`src/rtl/cam_cmd_issuer.sv`:
```
// CAM command stream transmitter: one request -> command beat, payload beats, wait for completion.
// Optional completion watchdog enabled by defining CAM_CMD_TIMEOUT_EN.
module cam_cmd_issuer #(
   parameter int C_DATA_WIDTH   = 512,
   parameter int OP_CODE_WIDTH  = 3,
   parameter int TIMEOUT_CYCLES = 65535
) (
   input  logic                     clk,
   input  logic                     rst,
   input  logic                     req_valid,
   output logic                     req_ready,
   input  logic [OP_CODE_WIDTH-1:0] req_op,
   input  logic [29:0]              req_count,
   input  logic [C_DATA_WIDTH-1:0]  pay_data,
   input  logic                     pay_valid,
   output logic                     pay_ready,
   output logic [C_DATA_WIDTH-1:0]  cmd_data,
   output logic                     cmd_valid,
   input  logic                     cmd_ready,
   input  logic                     search_end,
   input  logic                     update_all_end,
   output logic                     busy,
   output logic                     done,
   output logic                     err_illegal,
   output logic                     timeout,
   output logic [31:0]              cmd_done_cnt,
   output logic [1:0]               state_dbg
);

   // Handshakes: a beat or request transfers on the rising edge where valid and ready are both high.
   localparam logic [OP_CODE_WIDTH-1:0] OP_UPDATE_ALL = OP_CODE_WIDTH'(1);
   localparam logic [OP_CODE_WIDTH-1:0] OP_SEARCH     = OP_CODE_WIDTH'(2);
   localparam logic [OP_CODE_WIDTH-1:0] OP_UPDATE_ONE = OP_CODE_WIDTH'(3);

   typedef enum logic [1:0] {
      IDLE     = 2'd0,
      SEND_CMD = 2'd1,
      SEND_PAY = 2'd2,
      WAIT_END = 2'd3
   } state_t;

   state_t                    state, state_nxt;
   logic [OP_CODE_WIDTH-1:0]  op_q;
   logic [29:0]               beats_left;
   logic                      end_seen;
   logic [C_DATA_WIDTH-1:0]   cmd_beat, cmd_beat_nxt;
   logic                      req_fire, op_legal, pay_fire, end_match, wd_expire;

   assign req_ready = (state == IDLE);
   assign busy      = (state != IDLE);
   assign state_dbg = state;
   assign req_fire  = req_valid && req_ready;
   assign pay_fire  = pay_valid && cmd_ready;
   assign op_legal  = (req_op == OP_UPDATE_ALL) || (req_op == OP_SEARCH) || (req_op == OP_UPDATE_ONE);
   // Only the completion strobe belonging to the in-flight op class counts.
   assign end_match = (op_q == OP_UPDATE_ALL) ? update_all_end : search_end;

   always_comb begin
      cmd_beat_nxt       = '0;
      cmd_beat_nxt[31:0] = 32'(req_op);
      if (req_op == OP_UPDATE_ALL) cmd_beat_nxt[61:32] = req_count;
   end

`ifdef CAM_CMD_TIMEOUT_EN
   logic [31:0] wd_cnt;

   always_ff @(posedge clk) begin
      if (rst || state != WAIT_END) wd_cnt <= '0;
      else                          wd_cnt <= wd_cnt + 32'd1;
   end

   assign wd_expire = (state == WAIT_END) && (wd_cnt == 32'(TIMEOUT_CYCLES - 1));
`else
   logic [31:0] unused_timeout_limit;
   assign unused_timeout_limit = 32'(TIMEOUT_CYCLES);
   assign wd_expire = 1'b0;
`endif

   always_ff @(posedge clk) begin
      if (rst) state <= IDLE;
      else     state <= state_nxt;
   end

   always_comb begin
      state_nxt = state;
      cmd_valid = 1'b0;
      cmd_data  = '0;
      pay_ready = 1'b0;
      done      = 1'b0;
      timeout   = 1'b0;
      case (state)
         IDLE: begin
            if (req_fire && op_legal) state_nxt = SEND_CMD;
         end
         SEND_CMD: begin
            cmd_valid = 1'b1;
            cmd_data  = cmd_beat;
            if (cmd_ready) state_nxt = (beats_left != '0) ? SEND_PAY : WAIT_END;
         end
         SEND_PAY: begin
            cmd_valid = pay_valid;
            cmd_data  = pay_data;
            pay_ready = cmd_ready;
            if (pay_fire && beats_left == 30'd1) state_nxt = WAIT_END;
         end
         WAIT_END: begin
            // A strobe in the limit cycle wins over the watchdog.
            if (end_seen || end_match) begin
               done      = 1'b1;
               state_nxt = IDLE;
            end else if (wd_expire) begin
               timeout   = 1'b1;
               state_nxt = IDLE;
            end
         end
         default: state_nxt = IDLE;
      endcase
   end

   always_ff @(posedge clk) begin
      if (rst) begin
         op_q         <= '0;
         beats_left   <= '0;
         end_seen     <= 1'b0;
         cmd_beat     <= '0;
         err_illegal  <= 1'b0;
         cmd_done_cnt <= '0;
      end else begin
         err_illegal <= req_fire && !op_legal;
         if (state == IDLE && req_fire && op_legal) begin
            op_q       <= req_op;
            beats_left <= (req_op == OP_UPDATE_ALL) ? req_count : 30'd1;
            cmd_beat   <= cmd_beat_nxt;
         end
         if (state == SEND_PAY && pay_fire) beats_left <= beats_left - 30'd1;
         // Early completion is remembered until WAIT_END consumes it.
         if ((state == SEND_CMD || state == SEND_PAY) && end_match) end_seen <= 1'b1;
         else if (state == WAIT_END && state_nxt == IDLE)          end_seen <= 1'b0;
         if (done) cmd_done_cnt <= cmd_done_cnt + 32'd1;
      end
   end

endmodule

```
`config.mk`:
```
export PLATFORM = asap7
export DESIGN_NAME = cam_cmd_issuer
export DESIGN_NICKNAME = d
export VERILOG_FILES = /design/src/rtl/cam_cmd_issuer.sv
export SDC_FILE = /design/constraint.sdc
export NUM_CORES = 1
export LEC_CHECK = 0
export ABC_AREA = 1
export BUFFER_PORTS_ARGS = -buffer_cell BUFx4_ASAP7_75t_R
export CAP_MARGIN = 25
export CORE_AREA = 1 1 36.7 36.9
export CORNER = TC
export CTS_CLUSTER_SIZE = 16
export DETAILED_ROUTE_END_ITERATION = 6
export DIE_AREA = 0 0 37.7 37.9
export GPL_TIMING_DRIVEN = 0
export HOLD_SLACK_MARGIN = 8.0
export SLEW_MARGIN = 40
export SYNTH_ARGS = -nofsm -noshare
export SYNTH_HDL_FRONTEND = slang
export SYNTH_SLANG_ARGS = --single-unit
```
`constraint.sdc`:
```
# times in ps, capacitances in fF
create_clock -name clk -period 295 [get_ports clk]
set_clock_uncertainty 10 [all_clocks]
set_input_delay 29.5 -clock clk [delete_from_list [all_inputs] [get_ports clk]]
set_output_delay 29.5 -clock clk [all_outputs]
set_load 2 [all_outputs]
```
[Yosys cells after proc, flatten, opt, wreduce, memory -nomap -nowiden]
Cells that the tools add are included.
Word-level totals
  flip-flop bits (word level): 102
  bits of input ports: 552
  output and inout bits: 553
  word-level logic and storage cells: 56
Operators by class
  $add $sub $neg: 2
  equality and inequality tests: 8
  muxes and demuxes: 18
  reductions and logical operators: 21
Operator list (count)
  512-bit one-hot mux with 2 select lines: 1
  30-bit 2-to-1 mux: 4
  32-bit by 1-bit adder with 32-bit output, second input constant: 1
  30-bit by 1-bit == test with 1-bit output, second input constant: 1
  30-bit nonzero test: 1
  30-bit by 1-bit subtractor with 30-bit output, second input constant: 1
  1-bit logical AND: 10
  2-bit 2-to-1 mux: 4
  2-bit one-hot mux with 4 select lines: 1
  1-bit 2-to-1 mux: 7
  3-bit by 1-bit == test with 1-bit output, second input constant: 2
  3-bit by 2-bit == test with 1-bit output, second input constant: 2
  2-bit nonzero test: 3
  2-bit == test, second input constant: 2
  2-bit zero test: 2
  1-bit logical OR: 4
  2-bit by 1-bit == test with 1-bit output, second input constant: 1
  1-bit one-hot mux with 2 select lines: 1
  1-bit zero test: 1

[Longest topological paths before layout]
Gate-level depths: netlist of the first run.
  depth in word-level cells: 10
  gate-level depth with buffers: 10
  mapped depth without buffers: 9

[Least setup slack after synthesis of the first run]
Ideal clock, no wire load.
  kind: register -> register
  from: reg beats_left[16]
  to: reg beats_left[24]
  library setup time: 20.3 ps
  arrival: 241.6 ps
  data required time: 264.7 ps
  slack: 23.1 ps
  cell stages (with the launch flop): 8
  path buffers: 0
  period minus slack after synthesis: 271.9 ps
  cell sequence: DFFHQNx1 > NAND2x1 > NOR2x1 > NAND2x1 > NOR3x1 > XOR2x2 > NAND2x1 > AND3x1
On the way
  word-level cells in the longest chain between the ends: 2
RTL lines
  start, declared: line 44  | logic [29:0] beats_left;
  start signal, assigned: line 132  | beats_left <= (req_op == OP_UPDATE_ALL) ? req_count : 30'd1;
  start signal, assigned: line 135  | if (state == SEND_PAY && pay_fire) beats_left <= beats_left - 30'd1;
  30-bit by 1-bit subtractor with 30-bit output: line 135
  30-bit 2-to-1 mux: line 135
Every way passes these cells.
A chain may end at the register's enable or synchronous reset.

[Final worst setup path of the first run]
  from: reg state[1] (netlist: state_dbg[1])
  to: out cmd_data[414]
On the way
  word-level cells in the longest chain between the ends: 2
  elaborated cells on any way between the ends: 3
  classes of those cells: 2 x eq/ne; 1 x mux
RTL lines
  start, declared: line 42  | state_t state, state_nxt;
  start signal, assigned: line 81  | else state <= state_nxt;
  2-bit == test / 2-bit by 1-bit == test with 1-bit output (equally long branches): line 91  | case (state)
  512-bit one-hot mux with 2 select lines (*): line 91
  end, declared: line 17  | output logic [C_DATA_WIDTH-1:0] cmd_data,
Mark *: on every way between the ends. The rest lies on a longest branch, timed or not.

==> key figures, run 1 <==
Run status
  • Run status: finished with violations
  • Failing checks: negative setup slack

Clock network
  • # clock sinks: 99
  • Clk Latency, worst-skew pair: 62 ps
  • Num CTS Buffers: 9
  • Max Buffers Root-to-Sink: 2
  • Clock transition at the registers of the reported paths: 22 ps
  • H-tree depth: 3
  • Clk root buf: BUFx8
  • CTS tree: done

Layout
  • Share of layout cells above drive strength 1: 0.571
  • ANT cells: 0
  • Final nets: 3095
  • Register area: 28.9 um2
  • Syn-to-layout area delta: 99.3%
  • Fillers: 5596
  • Multi-input logic area: 101 um2

STA
  • Max_slew headroom: 0.723
  • Fmax achieved: 2710 MHz
  • Final Slew Violations: 0
  • WHS: 12.7 ps
  • Unrepaired setup endpoints after global routing: yes
  • Final worst-path cycle share: 1.25
  • Worst-Margin Slew: 88.7 ps
  • Final worst slack: -73.7 ps
  • Hold Vio Cnt, Final: 0
  • Final setup vio count: 594
  • Crit path time final: 369 ps

Power and ir drop
  • PD cells: 5180 mW/mm2
  • Clock power share: 0.216
  • Combinational power share: 0.504
  • P_int: 0.000930 W
  • Peak VDD IR: 2990 uV
  • Net Sw Power: 0.000538 W
  • Pleak: 365 nW
  • Flop pwr share: 0.280
  • Switching Share: 0.366

Die
  • Die area: 0.00143 mm2
  • IO Pins: 1105
  • Core Area: 0.00127 mm2
  • Initial Utilization: 0.112
  • Die height: 37.9 um
  • Die width: 37.7 um
  • Row count: 132

Placement
  • Final Wtd Congestion: 0.957
  • Pre-CTS setup slack: -163 ps
  • IO buf count: 1102
  • HPWL Detailed: 15.9 mm

Detailed routing
  • Remaining DRCs: 0
  • Vias post-DR: 21300
  • Drt initial violations: 426
  • Post-DRT Antenna Nets: 0
  • Drt pass-1 iters: 4
  • Routed wire per std cell: 5.97 um
  • Routed wire length: 17.2 mm
  • Vias per Instance: 7.41

Synthesis
  • Avg Synthesized Cell Area: 0.103 um2
  • Cell taking the most area after synthesis: AND3x1
  • Synthesized area: 142 um2
  • Ys async rst share: 0
  • Top FF cell, synth: DFFHQNx1
  • Synth top area share: 0.327
  • Synth area leaders: AND3x1, DFFHQNx1, BUFx2, NOR2x1, NAND2x1
  • Synthesized netlist cell count: 1376
  • Library cells used by synthesis: 33
  • Sequential element share of the synthesized area: 0.203
  • Synthesis-stage register bit count: 99
  • Warnings, synthesis: 1
  • Post-synthesis net count: 1928

Run
  • Max Cap Violations: 0

GRT
  • First-pass GRT wire length: 20.7 mm
  • Vias in the first global route: 18500
  • Largest net degree at the start of global routing: 22
  • GRT overflow: 0
  • Tot GR Track Use: 0.139

Setup path
  • Setup crit start kind: register
  • Critical path class: reg -> out
  • Worst Setup End Kind: output pin
  • Worst Path Arrival: 329 ps
  • Critical path peak fanout: 10
  • Critical Path RT: 256 ps

Worst hold path
  • Worst min-delay path class: in -> reg
## layout by cell type (no fill, tap or decap), types with 3 or more instances in the layout
cell type / Yosys / routed
BUFx4: 0 / 1050
AND3x1: 532 / 503
INVx1: 108 / 107
BUFx2: 133 / 103
DFFHQNx1: 99 / 98
NOR2x1: 90 / 89
NAND2x1: 83 / 83
BUFx6f: 2 / 73
AOI21x1: 59 / 59
BUFx3: 12 / 50
AO21x1: 44 / 44
OAI21x1: 31 / 31
AND3x4: 1 / 29
AND2x2: 29 / 29
AO22x2: 0 / 28
OA21x2: 24 / 24
AO22x1: 47 / 19
OR3x1: 18 / 18
BUFx12f: 0 / 16
NAND3x1: 15 / 15
BUFx4f: 0 / 11
NOR3x1: 9 / 9
AND4x1: 9 / 9
BUFx8: 0 / 9
NOR2x2: 3 / 4
OR2x2: 4 / 4
OAI22x1: 4 / 4
INVx2: 3 / 3
AOI211x1: 3 / 3
XOR2x2: 3 / 3
## registers in the layout, indices dropped and copies added, names as in the netlist
signal and count:
op_q 2, cmd_beat 31, state_dbg 2, beats_left 30
cmd_done_cnt 32, end_seen 1, err_illegal 1
## cell usage after synthesis, types with 4 or more instances
| master | n |
|---|---|
| NOR3x1 | 9 |
| AND2x2 | 29 |
| NAND2x1 | 83 |
| BUFx2 | 133 |
| OAI21x1 | 31 |
| OR2x2 | 4 |
| BUFx3 | 12 |
| AO21x1 | 44 |
| AO22x1 | 47 |
| AND3x1 | 532 |
| NOR2x1 | 90 |
| DFFHQNx1 | 99 |
| OAI22x1 | 4 |
| NAND3x1 | 15 |
| AOI21x1 | 59 |
| INVx1 | 108 |
| OR3x1 | 18 |
| OA21x2 | 24 |
| AND4x1 | 9 |
## kinds of logic (layout without fill, tap and decap cells)
family	after synthesis	in the layout	synth area share
buf+inv	261	1433	0.114
xor+xnor	3	3	0.00338
flops	99	99	0.203
simple gates	796	796	0.506
compound gates	216	216	0.173
other cells	1	1	0.000308
## worst paths after layout
check,start,cells after the start,end,slack (ps)
max,state_dbg[1],5,cmd_data[414],-74
min,req_count[0],4,beats_left[0],13
max reg2reg,state_dbg[1],8,beats_left[21],-31
min reg2reg,beats_left[23],1,beats_left[23],48
## final cells by class
type | instances | share of cell area
inverter | 114 | 0.0183
clock buffer | 9 | 0.00556
sequential | 99 | 0.102
multi-input combinational | 1015 | 0.356
tap | 331 | 0.0341
tie | 1 | 0.000154
timing repair buffer | 1158 | 0.426
buffer | 145 | 0.0513
clock inverter | 7 | 0.00685
## power groups by stage
| stage | Clock [W] | Sequential, W | Combinational [W] |
|---|---|---|---|
| after floorplan | 0 | 0.000427 | 0.000284 |
| after global placement | 0 | 0.000428 | 0.000673 |
| after detailed placement | 0 | 0.000428 | 0.000676 |
| after CTS | 0.000319 | 0.000411 | 0.000725 |
| after global routing | 0.000332 | 0.000411 | 0.000759 |
| final | 0.000317 | 0.000411 | 0.000740 |
## critical path, cell delays in order, from the launching register on
cell and delay [ps]:
DFFHQNx2 71, INVx5 21, BUFx2 45, BUFx2 44, AND3x1 47, BUFx4 36
## through the flow
step            util  total power [W]  cell area [um2]  setup TNS [ps]  cells
2_1_floorplan      -         0.000712              142               0   1376
3_3_place_gp   0.208          0.00110              264          -28782   2809
3_5_place_dp   0.208          0.00110              264          -28869   2809
4_1_cts        0.220          0.00146              280          -25509   2867
5_1_grt        0.223          0.00150              283          -31251   2879
6_report       0.223          0.00147              283          -23564   2879
## metal layers
layer / vias up / track usage / routed length (um)
M7: - / 0 / 0
M6: 6 / 0.0265 / 377
M5: 52 / 0.0860 / 1840
M4: 829 / 0.167 / 4110
M3: 2523 / 0.212 / 6100
M2: 10900 / 0.222 / 4770
M1: 7071 / - / -
## timing repair
item                                    CTS  global route
pin swaps                                30             8
resized for setup                       273            60
endpoints found under the hold margin    29             0
hold buffers                             22             0
setup buffers                            12            12
endpoints found under the setup margin  560           599
gates cloned                              9             1
Power figures use the tool's default switching activity.
==> inputs of run 2 (changes only) <==
Settings changed: PLACE_DENSITY from default to 0.39, SKIP_CTS_REPAIR_TIMING from default to 1.
==> run 2 against run 1 <==
  * The flow still finishes with violations (negative setup slack)
  * Global-route usage shrank 0.49 points
  * Core utilization shrank 0.25 points
  * Power is 6.1% higher
  * Register-to-register slack about the same
  * Combinational power down 0.9%
  * Wire length fell by 2.9%
  * Largest cell class unchanged
==> key figures, run 2 (synthesized netlist as in run 1, its figures left out) <==
Detailed routing
  • Vias per Instance: 7.31 (-1.4%)
  • Routed wire per std cell: 5.84 um (-2.3%)
  • Drt pass-1 iters: 4 (unchanged)
  • Vias post-DR: 20900 (-2.1%)
  • M4 wire length: 3.67 mm (-11%)
  • M2 WL: 5.38 mm (+13%)
  • Drt initial violations: 323 (-24%)
  • Remaining DRCs: 0 (unchanged)
  • M3 wire len: 5.91 mm (-3.1%)
  • Post-DRT Antenna Nets: 0 (unchanged)
  • Routed wire length: 16.7 mm (-2.9%)

STA
  • Worst-Margin Slew: 83.5 ps (-5.21 ps)
  • Final worst-path cycle share: 1.17 (-0.0787)
  • Max_slew headroom: 0.739 (+0.0163)
  • Setup TNS after final layout: -18795 ps (+4770 ps)
  • WHS: 10.7 ps (-2.01 ps)
  • Crit path time final: 345 ps (-23.2 ps)
  • Unrepaired setup endpoints after global routing: yes
  • Final worst slack: -50.5 ps (+23.2 ps)
  • Final setup vio count: 574 (-3.4%)
  • Final Slew Violations: 0 (unchanged)
  • Hold Vio Cnt, Final: 0 (unchanged)
  • Fmax achieved: 2890 MHz (+6.7%)

Layout
  • Post-Route Utilization: 0.221 (-0.00248)
  • ANT cells: 0 (unchanged)
  • Design Area, Final: 280 um2 (-1.1%)
  • Top flop regs: cmd_done_cnt: 32 flops, cmd_beat: 31 flops, beats_left: 30 flops
  • Final nets: 3075 (-0.65%)
  • Leading cell type in the layout, fill and taps excluded: BUFx4
  • Syn-to-layout area delta: 97.0%
  • Commonest cells after routing, fill and taps aside: BUFx4, AND3x1, INVx1, DFFHQNx1, NOR2x1
  • Max reg flops: 32 (unchanged)
  • Share of layout cells above drive strength 1: 0.561 (-0.00973)
  • Most flops, register: cmd_done_cnt

Die
  • IO Pins: 1105 (unchanged)
  • Die area: 0.00143 mm2 (unchanged)
  • Die width: 37.7 um (unchanged)
  • Initial Utilization: 0.112 (unchanged)
  • Row count: 132 (unchanged)
  • Core Area: 0.00127 mm2 (unchanged)
  • Die height: 37.9 um (unchanged)

Run status
  • Run status: finished with violations
  • Failing checks: negative setup slack

Placement
  • Dpl cell area: 264 um2 (unchanged)
  • HPWL Detailed: 15.4 mm (-3.1%)
  • Final Wtd Congestion: 0.823 (-14%)
  • IO buf count: 1102 (unchanged)

GRT
  • First-pass GRT wire length: 20.1 mm (-3.2%)
  • Vias in the first global route: 17800 (-3.4%)
  • Largest net degree at the start of global routing: 18 (-18%)
  • Tot GR Track Use: 0.134 (-0.00486)
  • GRT overflow: 0 (unchanged)

Setup path
  • Worst Setup End Kind: output pin
  • Setup crit start kind: register
  • R2R setup slack: -30 ps (about the same)
  • Critical Path RT: 256 ps (about the same)
  • Critical-path top delay cell: DFFHQNx2
  • Worst Path Buf+Inv: 5 (+1)
  • Cell Chain, Critical Path: INVx5 -> BUFx3 -> BUFx6f -> BUFx4f -> AND3x1 -> BUFx4
  • Critical path peak fanout: 10 (unchanged)
  • Critical path class: reg -> out
  • Worst Path Arrival: 306 ps (-23 ps)
  • Delay-heaviest family, CP: buffers and inverters
  • Delay of the slowest cell on the worst path: 73 ps (+2 ps)

Worst hold path
  • Worst min-delay path class: in -> reg

Clock network
  • Num CTS Buffers: 9 (unchanged)
  • Clock transition at the registers of the reported paths: 21 ps (-2 ps)
  • Max Buffers Root-to-Sink: 2 (unchanged)
  • H-tree depth: 3 (unchanged)
  • # clock sinks: 99 (unchanged)
  • CTS tree: done
  • Clk Latency, worst-skew pair: 61 ps (about the same)
  • Clk root buf: BUFx8

Power and ir drop
  • Pleak: 360 nW (-1.6%)
  • Peak VDD IR: 2690 uV (-10%)
  • PD cells: 5560 mW/mm2 (+7.3%)

Run
  • Max Cap Violations: 0 (unchanged)
## run 2: cell types whose count changed in the layout (fill, tap and decap cells not counted), moves of 9 or more
cell / previous run / this run
BUFx2: 103 / 57
AND3x4: 29 / 17
BUFx4f: 11 / 36
BUFx4: 1050 / 1075
AO22x1: 19 / 33
AO22x2: 28 / 14
BUFx6f: 73 / 46
AND3x2: 1 / 10
## run 2: worst paths after layout
kind | startpoint | to | depth (start not counted)
setup / recovery | state_dbg[1] | cmd_data[444] | 6
hold / removal | update_all_end | end_seen | 4
setup reg to reg | state_dbg[1] | beats_left[21] | 8
hold reg to reg | beats_left[23] | beats_left[23] | 1
## run 2: power breakdown
group	switching [W]	total [W]	internal, W
Combinational	0.000338	0.000733	0.000395
Clock	0.000168	0.000413	0.000245
Sequential	0.00000578	0.000412	0.000406
## run 2: metal layers
layer | share of wire | GRT usage
M3 | 0.35 | 0.203
M4 | 0.22 | 0.157
M2 | 0.32 | 0.236
M7 | 0.00018 | 0
M6 | 0.0091 | 0.0116
M5 | 0.095 | 0.0740
## run 2: worst register-to-register path, stage delays in order (launching register included)
cell,delay [ps]
DFFHQNx2,73
BUFx3,29
NOR2x2,22
AND3x4,41
BUFx3,36
BUFx3,40
NOR2x1,25
AOI21x1,14
OA21x2,24
## run 2: per-stage QoR
stage               worst slack, ps  power, W  cells
finish                        -50.5   0.00156   2859
global route                  -62.5   0.00160   2859
CTS                            -227   0.00151   2825
detailed placement             -156   0.00111   2809
global placement               -149   0.00111   2809
floorplan                      23.1  0.000712   1376
## run 2: cell type report
cell class | count | area [um2]
Fill cell | 5981 | 990
Timing Repair Buffer | 1136 | 117
Multi-Input combinational cell | 1016 | 99.5
Sequential cell | 99 | 28.9
Buffer | 146 | 16.0
Tap cell | 331 | 9.65
Inverter | 114 | 5.19
Clock buffer | 13 | 3.32
Clock inverter | 3 | 0.496
Tie cell | 1 | 0.0437
==> inputs of run 3 (changes only) <==
Settings changed: BUFFER_PORTS_ARGS -buffer_cell BUFx4_ASAP7_75t_R to default, CORE_AREA 1 1 36.7 36.9 to 1 1 36.5 36.7, DIE_AREA 0 0 37.7 37.9 to 0 0 37.5 37.7, DONT_BUFFER_PORTS from default to 1, PLACE_DENSITY 0.39 to 0.31.
==> run 3 against run 2 <==
  * The run still ends with negative setup slack unresolved
  * Highest routed layer unchanged
  * Register-to-register slack got worse by 5 ps
  * Setup slack improved by 5.3 ps
  * Maximum frequency rose by 1.6%
  * Die area fell by 1.1%
  * Wire length fell by 7.0%
  * Sequential cell count did not move
  * Sequential power barely moved
  * Non-clock buffer count fell by 1028
  * Final cell count fell by 36%
  * First-iteration DRC count rose by 26%
  * Power fell by 21%
==> key figures, run 3 (synthesized netlist as in run 1, its figures left out) <==
Run status
  • Run status: finished with violations
  • Failing checks: negative setup slack

Detailed routing
  • Routed wire per std cell: 8.49 um (+45%)
  • Post-DRT Antenna Nets: 0 (unchanged)
  • Vias post-DR: 15900 (-24%)
  • Drt initial violations: 407 (+26%)
  • Vias per Instance: 8.71 (+19%)
  • Routed wire length: 15.5 mm (-7.0%)
  • Drt pass-1 iters: 5 (+1)
  • Remaining DRCs: 0 (unchanged)

Clock network
  • # clock sinks: 99 (unchanged)
  • Clk Latency, worst-skew pair: 61 ps (about the same)
  • H-tree depth: 3 (unchanged)
  • Clk root buf: BUFx8
  • Clock transition at the registers of the reported paths: 21 ps (about the same)
  • CTS tree: done
  • Max Buffers Root-to-Sink: 2 (unchanged)
  • Num CTS Buffers: 9 (unchanged)

Setup path
  • Delay-heaviest family, CP: buffers and inverters
  • Setup crit start kind: register
  • Critical Path RT: 256 ps (about the same)
  • Cell Chain, Critical Path: INVx5 -> BUFx3 -> BUFx2 -> BUFx2 -> AND3x1
  • Crit path top cell by count: BUFx2
  • Worst Path Buf+Inv: 4 (-1)
  • Delay of the slowest cell on the worst path: 70 ps (-3 ps)
  • Critical path peak fanout: 10 (unchanged)
  • Critical-path top delay cell: DFFHQNx2
  • Worst Setup End Kind: output pin
  • Worst Path Arrival: 301 ps (-5 ps)
  • Critical path class: reg -> out

Layout
  • Final Non-Filler Cells: 1827 (-36%)
  • ANT cells: 0 (unchanged)
  • Syn-to-layout area delta: 28.0%
  • Top flop regs: cmd_done_cnt: 32 flops, cmd_beat: 31 flops, beats_left: 30 flops
  • Leading cell type in the layout, fill and taps excluded: AND3x1
  • Post-Route Utilization: 0.145 (-0.0753)
  • Commonest cells after routing, fill and taps aside: AND3x1, BUFx2, INVx1, DFFHQNx1, NOR2x1
  • Share of layout cells above drive strength 1: 0.342 (-0.219)
  • Final nets: 2047 (-33%)
  • Most flops, register: cmd_done_cnt
  • Fillers: 5042 (-16%)
  • Max reg flops: 32 (unchanged)

Placement
  • Dpl cells: 1704 (-39%)
  • IO buf count: 0 (-100%)
  • Final Wtd Congestion: 0.894 (+8.5%)
  • HPWL Detailed: 14.2 mm (-7.8%)
  • Pre-CTS setup slack: -132 ps (+24.1 ps)

STA
  • Hold Vio Cnt, Final: 0 (unchanged)
  • Final worst slack: -45.2 ps (+5.29 ps)
  • Fmax achieved: 2940 MHz (+1.6%)
  • Final setup vio count: 577 (+0.52%)
  • Unrepaired setup endpoints after global routing: yes
  • Max_slew headroom: 0.722 (-0.0169)
  • Final Slew Violations: 0 (unchanged)
  • Worst-Margin Slew: 88.9 ps (+5.40 ps)
  • WHS: 10.5 ps (-0.268 ps)
  • Final worst-path cycle share: 1.15 (-0.0179)
  • Crit path time final: 340 ps (-5.28 ps)

Power and ir drop
  • Clock power share: 0.282 (+0.017)
  • PD cells: 6720 mW/mm2 (+21%)
  • Combinational power share: 0.381 (-0.090)
  • P_int: 0.000768 W (-27%)
  • Peak VDD IR: 2440 uV (-9.1%)
  • Pleak: 195 nW (-46%)
  • Switching Share: 0.372 (+0.0432)
  • Net Sw Power: 0.000455 W (-11%)
  • Flop pwr share: 0.337 (+0.073)

Die
  • IO Pins: 1105 (unchanged)
  • Row count: 131 (-0.76%)
  • Die height: 37.7 um (-0.53%)
  • Core Area: 0.00125 mm2 (-1.4%)
  • Die width: 37.5 um (-0.53%)
  • Initial Utilization: 0.113 (+0.00154)
  • Die area: 0.00141 mm2 (-1.1%)

GRT
  • GRT overflow: 0 (unchanged)
  • Largest net degree at the start of global routing: 17 (-1)
  • Tot GR Track Use: 0.123 (-0.0110)
  • Vias in the first global route: 12800 (-28%)
  • First-pass GRT wire length: 17.8 mm (-11%)

Run
  • Max Cap Violations: 0 (unchanged)

Worst hold path
  • Worst min-delay path class: in -> reg
[run 3: cell count changes in the layout (fill, tap and decap cells not counted), moves of 9 or more]
cell | before | now
BUFx2 | 57 | 138
BUFx4 | 1075 | 0
AND3x2 | 10 | 56
AND3x4 | 17 | 85
AND3x1 | 506 | 392
BUFx6f | 46 | 31
BUFx12f | 13 | 29
AO22x2 | 14 | 23
AO22x1 | 33 | 24
BUFx4f | 36 | 3
[run 3: worst paths after layout]
| kind | slack [ps] | start | end | cells past startpoint |
|---|---|---|---|---|
| worst min register to register | 47 | beats_left[23] | beats_left[23] | 1 |
| worst max-delay path | -45 | state_dbg[1] | cmd_data[192] | 5 |
| worst max register to register | -35 | state_dbg[1] | beats_left[21] | 9 |
| worst min-delay path | 10 | req_count[12] | cmd_beat[44] | 4 |
[run 3: cell type report]
type / count / area [um2] / area share
repair buffers: 107 / 11.5 / 0.0632
clock buffers: 12 / 2.52 / 0.0139
inverters: 114 / 5.19 / 0.0285
tie cells: 1 / 0.0437 / 0.000240
flip-flops and latches: 99 / 28.9 / 0.159
multi-input cells: 1016 / 108 / 0.595
well taps: 328 / 9.56 / 0.0526
plain buffers: 147 / 15.7 / 0.0862
clock inverters: 3 / 0.306 / 0.00168
[run 3: routing by layer]
metal / routed length, um / global-route usage
M7: 3 / 0
M6: 390 / 0.0254
M5: 1260 / 0.0593
M4: 4020 / 0.171
M3: 5370 / 0.182
M2: 4470 / 0.197
[run 3: worst reg2reg max path, stage by stage, from the launching register on]
cell	delay, ps
DFFHQNx2	67
BUFx3	28
AND2x4	28
NAND2x2	17
NOR2x2	27
BUFx3	41
AND3x1	45
NOR2x1	20
AOI21x1	14
OA21x2	24
[run 3: power by group through the flow]
stage	Combinational [W]	Clock, W	Sequential (W)
finish	0.000467	0.000345	0.000412
detailed placement	0.000365	0	0.000428
global route	0.000482	0.000361	0.000412
CTS	0.000366	0.000350	0.000412
global placement	0.000363	0	0.000428
floorplan	0.000284	0	0.000427
[run 3: metrics by stage]
| stage | instance area [um2] | setup TNS [ps] | total power, W |
|---|---|---|---|
| floorplan | 142 | 0 | 0.000712 |
| global placement | 152 | -17291 | 0.000792 |
| detailed placement | 152 | -18387 | 0.000793 |
| CTS | 155 | -55321 | 0.00113 |
| global route | 182 | -24478 | 0.00125 |
| finish | 182 | -15315 | 0.00122 |
